$ cat src/rtl/openram_march_bist.sv
// March C- built-in self-test sequencer for port 0 of one OpenRAM macro.
// Issues one SRAM operation per cycle and compares read data through a
// 1-deep pipeline. Reports pass/fail, a saturating mismatch count and the
// first failing address/element.
module openram_march_bist #(
   parameter int ADDR_SIZE   = 8,
   parameter int DATA_SIZE   = 32,
   parameter int WMASK_SIZE  = 4,
   parameter int SELECT_SIZE = 4,
   parameter int MAX_CHIPS   = 16
) (
   input  logic                   clk,
   input  logic                   resetn,
   input  logic                   start,
   input  logic                   abort,
   input  logic [SELECT_SIZE-1:0] chip_sel,
   input  logic [ADDR_SIZE-1:0]   addr_max,
   input  logic [DATA_SIZE-1:0]   pattern,
   input  logic [DATA_SIZE-1:0]   sram_dout,
   output logic [SELECT_SIZE-1:0] sel_o,
   output logic [ADDR_SIZE-1:0]   addr0,
   output logic [DATA_SIZE-1:0]   din0,
   output logic                   web0,
   output logic [WMASK_SIZE-1:0]  wmask0,
   output logic [MAX_CHIPS-1:0]   csb0,
   output logic                   busy,
   output logic                   done,
   output logic                   pass,
   output logic [7:0]             fail_count,
   output logic [ADDR_SIZE-1:0]   fail_addr,
   output logic [2:0]             fail_elem
);

   typedef enum logic [1:0] {
      S_IDLE  = 2'd0,
      S_RUN   = 2'd1,
      S_FLUSH = 2'd2,
      S_DONE  = 2'd3
   } state_t;

   // Element index 0..5 is M0..M5; 6 means every op has been issued.
   localparam logic [2:0]           ELEM_END = 3'd6;
   localparam logic [MAX_CHIPS-1:0] CHIP_ONE = MAX_CHIPS'(1);

   state_t                 state_q, state_d;

   // Latched test configuration
   logic [ADDR_SIZE-1:0]   addr_max_q;
   logic [DATA_SIZE-1:0]   pattern_q;

   // March position: element, address, op within the element
   logic [2:0]             elem_q, elem_d;
   logic [ADDR_SIZE-1:0]   addr_q, addr_d;
   logic                   phase_q, phase_d;

   // Op to register onto the SRAM bus this cycle
   logic                   issue;
   logic                   issue_we;
   logic [DATA_SIZE-1:0]   issue_data;
   logic                   start_accept;

   // Compare pipeline for the read issued on the previous edge
   logic                   cmp_valid;
   logic [DATA_SIZE-1:0]   cmp_exp;
   logic [ADDR_SIZE-1:0]   cmp_addr;
   logic [2:0]             cmp_elem;

   // Every issued write covers the full word.
   assign wmask0 = '1;

   assign start_accept = start && !abort && (state_q == S_IDLE || state_q == S_DONE);

   // State register
   always_ff @(posedge clk or negedge resetn) begin
      // NOTE: sequential state uses non-blocking assignments so every flop samples pre-edge values.
      if (!resetn) state_q <= S_IDLE;
      else         state_q <= state_d;
   end

   // Next-state, op selection and march counter advance
   always_comb begin
      // NOTE: every signal gets a default first so no path leaves it unassigned (no latch).
      state_d    = state_q;
      elem_d     = elem_q;
      addr_d     = addr_q;
      phase_d    = phase_q;
      issue      = 1'b0;
      issue_we   = 1'b0;
      issue_data = pattern_q;

      case (state_q)
         S_IDLE, S_DONE: begin
            if (start) begin
               state_d = S_RUN;
               elem_d  = 3'd0;
               addr_d  = '0;
               phase_d = 1'b0;
            end
         end

         S_RUN: begin
            if (elem_q == ELEM_END) begin
               state_d = S_FLUSH;
            end else begin
               issue = 1'b1;
               if (!phase_q) begin
                  // First op of the element: M0 writes "0", others read.
                  issue_we   = (elem_q == 3'd0);
                  issue_data = (elem_q == 3'd2 || elem_q == 3'd4) ? ~pattern_q : pattern_q;
               end else begin
                  // Second op is always a write of the complement of the read value.
                  issue_we   = 1'b1;
                  issue_data = (elem_q == 3'd1 || elem_q == 3'd3) ? ~pattern_q : pattern_q;
               end

               if (!phase_q && elem_q != 3'd0 && elem_q != 3'd5) begin
                  phase_d = 1'b1;
               end else begin
                  phase_d = 1'b0;
                  if (elem_q == 3'd3 || elem_q == 3'd4) begin
                     // Descending element: stop at address 0.
                     if (addr_q == '0) begin
                        elem_d = elem_q + 3'd1;
                        addr_d = (elem_q == 3'd3) ? addr_max_q : '0;
                     end else begin
                        addr_d = addr_q - ADDR_SIZE'(1);
                     end
                  end else begin
                     // Ascending element: stop at addr_max.
                     if (addr_q == addr_max_q) begin
                        elem_d = elem_q + 3'd1;
                        addr_d = (elem_q == 3'd2) ? addr_max_q : '0;
                     end else begin
                        addr_d = addr_q + ADDR_SIZE'(1);
                     end
                  end
               end
            end
         end

         S_FLUSH: state_d = S_DONE;

         default: state_d = S_IDLE;
      endcase

      if (abort) state_d = S_IDLE;
   end

   // March counters and latched configuration
   always_ff @(posedge clk or negedge resetn) begin
      if (!resetn) begin
         elem_q     <= 3'd0;
         addr_q     <= '0;
         phase_q    <= 1'b0;
         addr_max_q <= '0;
         pattern_q  <= '0;
         sel_o      <= '0;
      end else begin
         elem_q  <= elem_d;
         addr_q  <= addr_d;
         phase_q <= phase_d;
         if (start_accept) begin
            addr_max_q <= addr_max;
            pattern_q  <= pattern;
            sel_o      <= chip_sel;
         end
      end
   end

   // SRAM port-0 bus: one registered op per cycle, idle otherwise
   always_ff @(posedge clk or negedge resetn) begin
      if (!resetn) begin
         csb0  <= '1;
         web0  <= 1'b1;
         addr0 <= '0;
         din0  <= '0;
      end else if (abort || !issue) begin
         csb0 <= '1;
         web0 <= 1'b1;
      end else begin
         csb0  <= ~(CHIP_ONE << sel_o);
         web0  <= ~issue_we;
         addr0 <= addr_q;
         din0  <= issue_data;
      end
   end

   // Read-compare pipeline and result reporting
   always_ff @(posedge clk or negedge resetn) begin
      if (!resetn) begin
         cmp_valid  <= 1'b0;
         cmp_exp    <= '0;
         cmp_addr   <= '0;
         cmp_elem   <= 3'd0;
         busy       <= 1'b0;
         done       <= 1'b0;
         pass       <= 1'b0;
         fail_count <= 8'd0;
         fail_addr  <= '0;
         fail_elem  <= 3'd0;
      end else if (abort) begin
         // Abandon the test; the failure record so far is kept.
         cmp_valid <= 1'b0;
         busy      <= 1'b0;
         done      <= 1'b0;
      end else begin
         cmp_valid <= issue && !issue_we;
         cmp_exp   <= issue_data;
         cmp_addr  <= addr_q;
         cmp_elem  <= elem_q;

         if (cmp_valid && sram_dout != cmp_exp) begin
            if (fail_count != 8'hFF) fail_count <= fail_count + 8'd1;
            if (fail_count == 8'd0) begin
               fail_addr <= cmp_addr;
               fail_elem <= cmp_elem;
            end
         end

         if (start_accept) begin
            busy       <= 1'b1;
            done       <= 1'b0;
            pass       <= 1'b0;
            fail_count <= 8'd0;
            fail_addr  <= '0;
            fail_elem  <= 3'd0;
         end

         if (state_q == S_FLUSH) begin
            busy <= 1'b0;
            done <= 1'b1;
            pass <= (fail_count == 8'd0);
         end
      end
   end

endmodule
$ cat config.mk
export PLATFORM = ihp-sg13g2
export DESIGN_NAME = openram_march_bist
export DESIGN_NICKNAME = d
export VERILOG_FILES = /design/src/rtl/openram_march_bist.sv
export SDC_FILE = /design/constraint.sdc
export NUM_CORES = 1
export LEC_CHECK = 0
export BUFFER_PORTS_ARGS = -buffer_cell sg13g2_buf_2
export CAP_MARGIN = 20
export CELL_PAD_IN_SITES_DETAIL_PLACEMENT = 0
export CELL_PAD_IN_SITES_GLOBAL_PLACEMENT = 1
export CORE_MARGIN = 20
export CORE_UTILIZATION = 50
export CTS_CLUSTER_SIZE = 6
export DETAILED_ROUTE_END_ITERATION = 16
export GPL_TIMING_DRIVEN = 0
export MAX_ROUTING_LAYER = Metal4
export PLACE_DENSITY_LB_ADDON = 0.1
export SLEW_MARGIN = 25
export SYNTH_ARGS = -nofsm -noshare
export SYNTH_HDL_FRONTEND = slang
export SYNTH_SLANG_ARGS = --single-unit
$ cat constraint.sdc
create_clock -name clk -period 4.1 [get_ports clk]
set_clock_uncertainty 0.2 [all_clocks]
set_input_delay 0 -clock clk [delete_from_list [all_inputs] [get_ports clk]]
set_output_delay 0 -clock clk [all_outputs]
set_load 0.05 [all_outputs]
# --- Word-level counts from Yosys, hierarchy flattened ---
# Cells that the tools add are included.
word_totals:
  reg_bits: 181
  in_bits: 80
op_classes:
  add_sub_neg: 4
  n_eq_ne: 19
  shifts: 1
  n_mux: 53
  bitwise: 4
  reduce_logical: 34
op_table:
  columns: ["op", "count"]
  rows:
  - ["$mux W32", 5]
  - ["$mux W8", 14]
  - ["$ne A32 B32 Y1", 1]
  - ["$not A32 Y32", 1]
  - ["$mux W3", 9]
  - ["$mux W1", 17]
  - ["$add A8 B1 Y8 const B", 2]
  - ["$logic_not A8 Y1", 2]
  - ["$mux W16", 1]
  - ["$not A16 Y16", 1]
  - ["$pmux W8 S2", 1]
  - ["$shl A1 B4 Y16 const A", 1]
  - ["$ne A3 B3 Y1 const B", 5]
  - ["$reduce_bool A2 Y1", 5]
  - ["$reduce_and A3 Y1", 3]
  - ["$eq A8 B8 Y1", 1]
  - ["$ne A8 B8 Y1 const B", 1]
  - ["$sub A8 B1 Y8 const B", 1]
  - ["$eq A3 B2 Y1 const B", 2]
  - ["$eq A3 B3 Y1 const B", 2]
  - ["$logic_and A1 B1 Y1", 6]
  - ["$mux W2", 3]
  - ["$ne A2 B2 Y1 const B", 3]
  - ["$pmux W2 S3", 1]
  - ["other kinds (16)", 27]

# --- Logic depth before layout (Yosys ltp) ---
logic_depth:
  word_depth: 7
  mapped_depth: 10

# --- Worst setup path after synthesis ---
# OpenSTA, ideal clock, no wires.
synth_timing:
  path_kind: "register to register"
  from: "reg fail_count[0]"
  to: "reg fail_count[3]"
  setup_time_ns: 0.122
  arrival_time_ns: 1.293
  required_ns: 3.778
  setup_slack_ns: 2.485
  stages_incl_launch_ff: 9
  path_buffers: 2
  synth_period_minus_slack_ns: 1.615
  path_cell_list: "dfrbpq_1 > buf_1 > and4_1 > and2_1 > and2_1 > a221oi_1 > buf_2 > nand3_1 > mux2_1"
synth_between:
  elab_chain_cells: 4
synth_rtl:
  columns: ["element", "line", "rtl"]
  rows:
  - ["start: declaration", "29", "output logic [7:0] fail_count,"]
  - ["start signal: assignment", "213", "if (fail_count != 8'hFF) fail_count <= fail_count + 8'd1;"]
  - ["$add A8 B1 Y8", "213", null]
  - ["$mux W8", "213", null]
  - ["$mux W8", "212", "if (cmp_valid && sram_dout != cmp_exp) begin"]
  - ["$mux W8", "220", "if (start_accept) begin"]
# Parallel ways exist; a longest one is shown, timed or not. The select of a mux whose other input is x is not followed.
# A chain may end at the register's enable or synchronous reset.

# --- Worst setup path after layout ---
layout_timing:
  from: "reg state_q[1]"
  to: "reg pattern_q[28]"
layout_between:
  elab_chain_cells: 3
layout_rtl:
  columns: ["element", "line", "rtl"]
  rows:
  - ["start: declaration", "45", "state_t state_q, state_d;"]
  - ["start signal: assignment", "77", "else state_q <= state_d;"]
  - ["$eq A2 B2 Y1 or $logic_not A2 Y1 (tied branches)", "71", "assign start_accept = start && !abort && (state_q == S_IDLE || state_q == S_DONE);"]
  - ["$logic_or A1 B1 Y1 *", "71", null]
  - ["$logic_and A1 B1 Y1 *", "71", null]
  - ["end signal: assignment", "164", "pattern_q <= pattern;"]
  - ["end: declaration", "49", "logic [DATA_SIZE-1:0] pattern_q;"]
# Mark *: on every way between the ends. The rest lies on a longest branch, timed or not.

==> impl_metrics.yaml <==
final_layout:
  fillers: 1339
  nets: 1196
  register_area_mm2: 0.00887
  num_antenna_cells: 0
  multiInputGateArea_mm2: 0.00582
  drive_gt1_frac: 0.220
  area_growth_pct: 33.1
floorplanning:
  num_rows: 45
  io_pins: 167
  die_area_mm2: 0.0465
  taps: 0
  chipHeight_um: 216
  die_x_um: 216
  initial_core_util: 0.518
  core-area_mm2: 0.0298
routing:
  drt-initial-drc-count: 228
  drt-total-wl_um: 33400
  vias: 6609
  antenna_left: 0
  drc: 0
  drt-vias-per-instance: 5.87
  drt_pass1_iterations: 4
  routedWlPerCell_um: 29.7
cts:
  root_buffer: "buf_8"
  cts_buffers: 49
  clockBufferDepth: 3
  cts_tree: "done"
  cts_resized: 0
  cts.sinks: 181
  clk_latency_ns: 0.38
  h-tree-depth: 5
  clk_pin_slew_worst_paths_ns: 0.03
hold_path:
  hold_end: "pattern_q[16]"
  hold_path.class: "in2reg"
  min_from: "pattern[16]"
  whs_path_depth: 3
sta:
  setup_violations: 0
  hold_violations: 0
  drv_slew: 0
  max_slew_margin: 0.812
  setup-tns-final_ns: 0
  fmax_mhz: 448
  min_period_ns: 2.23
  drv_fanout: 1
  period_share: 0.544
  worst_pin_slew_ns: 0.471
  rsz0062_at_grt: "no"
  fin_ws_ns: 1.87
power:
  ir_drop_mv: 7.17
  p_leak_nw: 751
  p_per_area_mw_per_mm2: 268
yosys:
  synth-seq-cells: 181
  syn_inst: 737
  syn_area_mm2: 0.0154
  ys_warn_count: 1
  synth.avg_cell_area_um2: 20.9
  ys_types: 34
  yosysSeqAreaShare: 0.575
global_route:
  grt_max_degree: 17
  grt_pass1_wl_um: 51200
  overflow: 0
  grtUsageTotal: 0.134
  grt_pass1_vias: 7164
  antenna_found_initial: 0
setup_path:
  r2r-start: "state_q[1]"
  rr_endpoint: "pattern_q[28]"
  critPathMaxFanout: 8
  reg2reg_setup_slack_ns: 1.87
  rr_worst_depth: 11
  crit_path_start_kind: "flip-flop"
  worstPathArrival_ns: 2.28
  path_class: "reg2reg"
  startpoint: "state_q[1]"
  cp-end-kind: "flip-flop"
  cp_data_required_time_ns: 4.15
place:
  port_buffers: 160
  place.gp.congestion: 0.667
  hpwl_um: 25100
  dp_slack_ns: 1.86
outcome:
  failed_checks: "max-fanout violations"
  status: "complete, but fails checks"
run:
  drv_cap: 0
==> state kept, by name, indices dropped and copies added, names as in the netlist, 2 cells and up <==
| signal | cells |
|---|---|
| din0 | 32 |
| addr_q | 8 |
| cmp_elem | 3 |
| sel_o | 4 |
| addr_max_q | 8 |
| csb0 | 16 |
| state_q | 2 |
| fail_elem | 3 |
| fail_count | 8 |
| elem_q | 3 |
| cmp_addr | 8 |
| cmp_exp | 32 |
| addr0 | 8 |
| fail_addr | 8 |
| pattern_q | 32 |
==> final cells by class <==
type,instances,share of cell area
Buffer,55,0.0262
Clock buffer,49,0.0732
Clock inverter,11,0.00292
Inverter,36,0.00963
Multi-Input combinational cell,464,0.283
Sequential cell,181,0.432
Tie cell,4,0.00141
Timing Repair Buffer,325,0.171
==> stage by stage <==
stage                     hold WS (ns)  instances  utilization  total power [W]  area, um^2
after floorplan                 -0.104        740            -          0.00345       15500
after global placement         -0.0374        900        0.567          0.00371       16900
after detailed placement       -0.0307        969        0.584          0.00373       17400
after CTS                     0.000224       1125        0.689          0.00552       20500
after global routing           0.00943       1125        0.689          0.00568       20500
final                          0.00794       1125        0.689          0.00551       20500
==> cell families after synthesis <==
logic type | after synthesis | synth area share
mux | 125 | 0.147
compound gates | 76 | 0.0476
simple gates | 184 | 0.108
flops | 181 | 0.575
other cells | 1 | 0.000470
xor+xnor | 79 | 0.0743
buf+inv | 91 | 0.0476
==> critical path, cell delays in order (launching register included) <==
cell	delay (ns)
dfrbpq_1	0.17
buf_2	0.10
nand2b_1	0.09
buf_4	0.12
nand3_1	0.18
nor2_1	0.10
buf_2	0.13
buf_4	0.12
buf_1	0.27
buf_2	0.20
buf_1	0.23
mux2_1	0.21
==> power breakdown <==
part / total (W) / internal (W) / switching (W)
registers: 0.00289 / 0.00276 / 0.000122
logic: 0.000891 / 0.000406 / 0.000485
clock network: 0.00173 / 0.00117 / 0.000562
total: 0.00551 / 0.00434 / 0.00117
==> worst max-delay path by stage <==
| stage | endpoint | slack (ns) | cells after the start |
|---|---|---|---|
| 2_1_floorplan | fail_count[3] | 2.48 | 8 |
| 3_3_place_gp | din0[7] | 1.49 | 1 |
| 3_5_place_dp | pattern_q[27] | 1.86 | 11 |
| 4_1_cts | pattern_q[28] | 1.83 | 11 |
| 5_1_grt | pattern_q[28] | 1.65 | 11 |
| 6_report | pattern_q[28] | 1.87 | 11 |
==> Yosys cell counts, drive strengths merged <==
cell type	number	share of area
dfrbpq	181	0.57
mux2	125	0.15
buf	55	0.035
xnor2	42	0.040
xor2	37	0.035
inv	36	0.013
nand2	36	0.017
nor2	34	0.016
a21oi	33	0.019
o21ai	29	0.017
nand3	21	0.012
nand2b	19	0.011
nor3	19	0.012
nand4	14	0.0099
nor4	11	0.0078
and2	7	0.0041
nor2b	7	0.0046
a22oi	6	0.0042
a21o	5	0.0041
and4	5	0.0047
and3	4	0.0033
a221oi	3	0.0028
or2	3	0.0018
nand3b	2	0.0016
or3	1	0.00082
or4	1	0.00094
tiehi	1	0.00047
==> layer usage <==
| layer | global-route usage | routed length, um | up-vias |
|---|---|---|---|
| Metal5 | - | 0 | - |
| Metal4 | 0.000479 | 666 | 0 |
| Metal3 | 0.155 | 15100 | 110 |
| Metal2 | 0.240 | 17600 | 3085 |
| Metal1 | - | - | 3414 |
==> repair_timing <==
action,in CTS,in global routing
hold buffers,96,0
hold endpoints to repair,94,0
setup buffers,0,0
==> placed cells by master, fill, tap and decap left out, drive strengths merged <==
| master | n |
|---|---|
| a21oi | 33 |
| and4 | 5 |
| nor2b | 7 |
| or2 | 3 |
| a221oi | 3 |
| xnor2 | 42 |
| and2 | 7 |
| buf | 333 |
| nand2b | 19 |
| dfrbpq | 181 |
| nand3 | 21 |
| or3 | 1 |
| dlygate4sd3 | 96 |
| nand2 | 36 |
| o21ai | 29 |
| nor2 | 34 |
| nor3 | 19 |
| a21o | 5 |
| a22oi | 6 |
| xor2 | 37 |
| nand3b | 2 |
| nor4 | 11 |
| or4 | 1 |
| and3 | 4 |
| mux2 | 125 |
| tiehi | 4 |
| inv | 47 |
| nand4 | 14 |
Note: power is estimated with default switching activity, not from simulation.
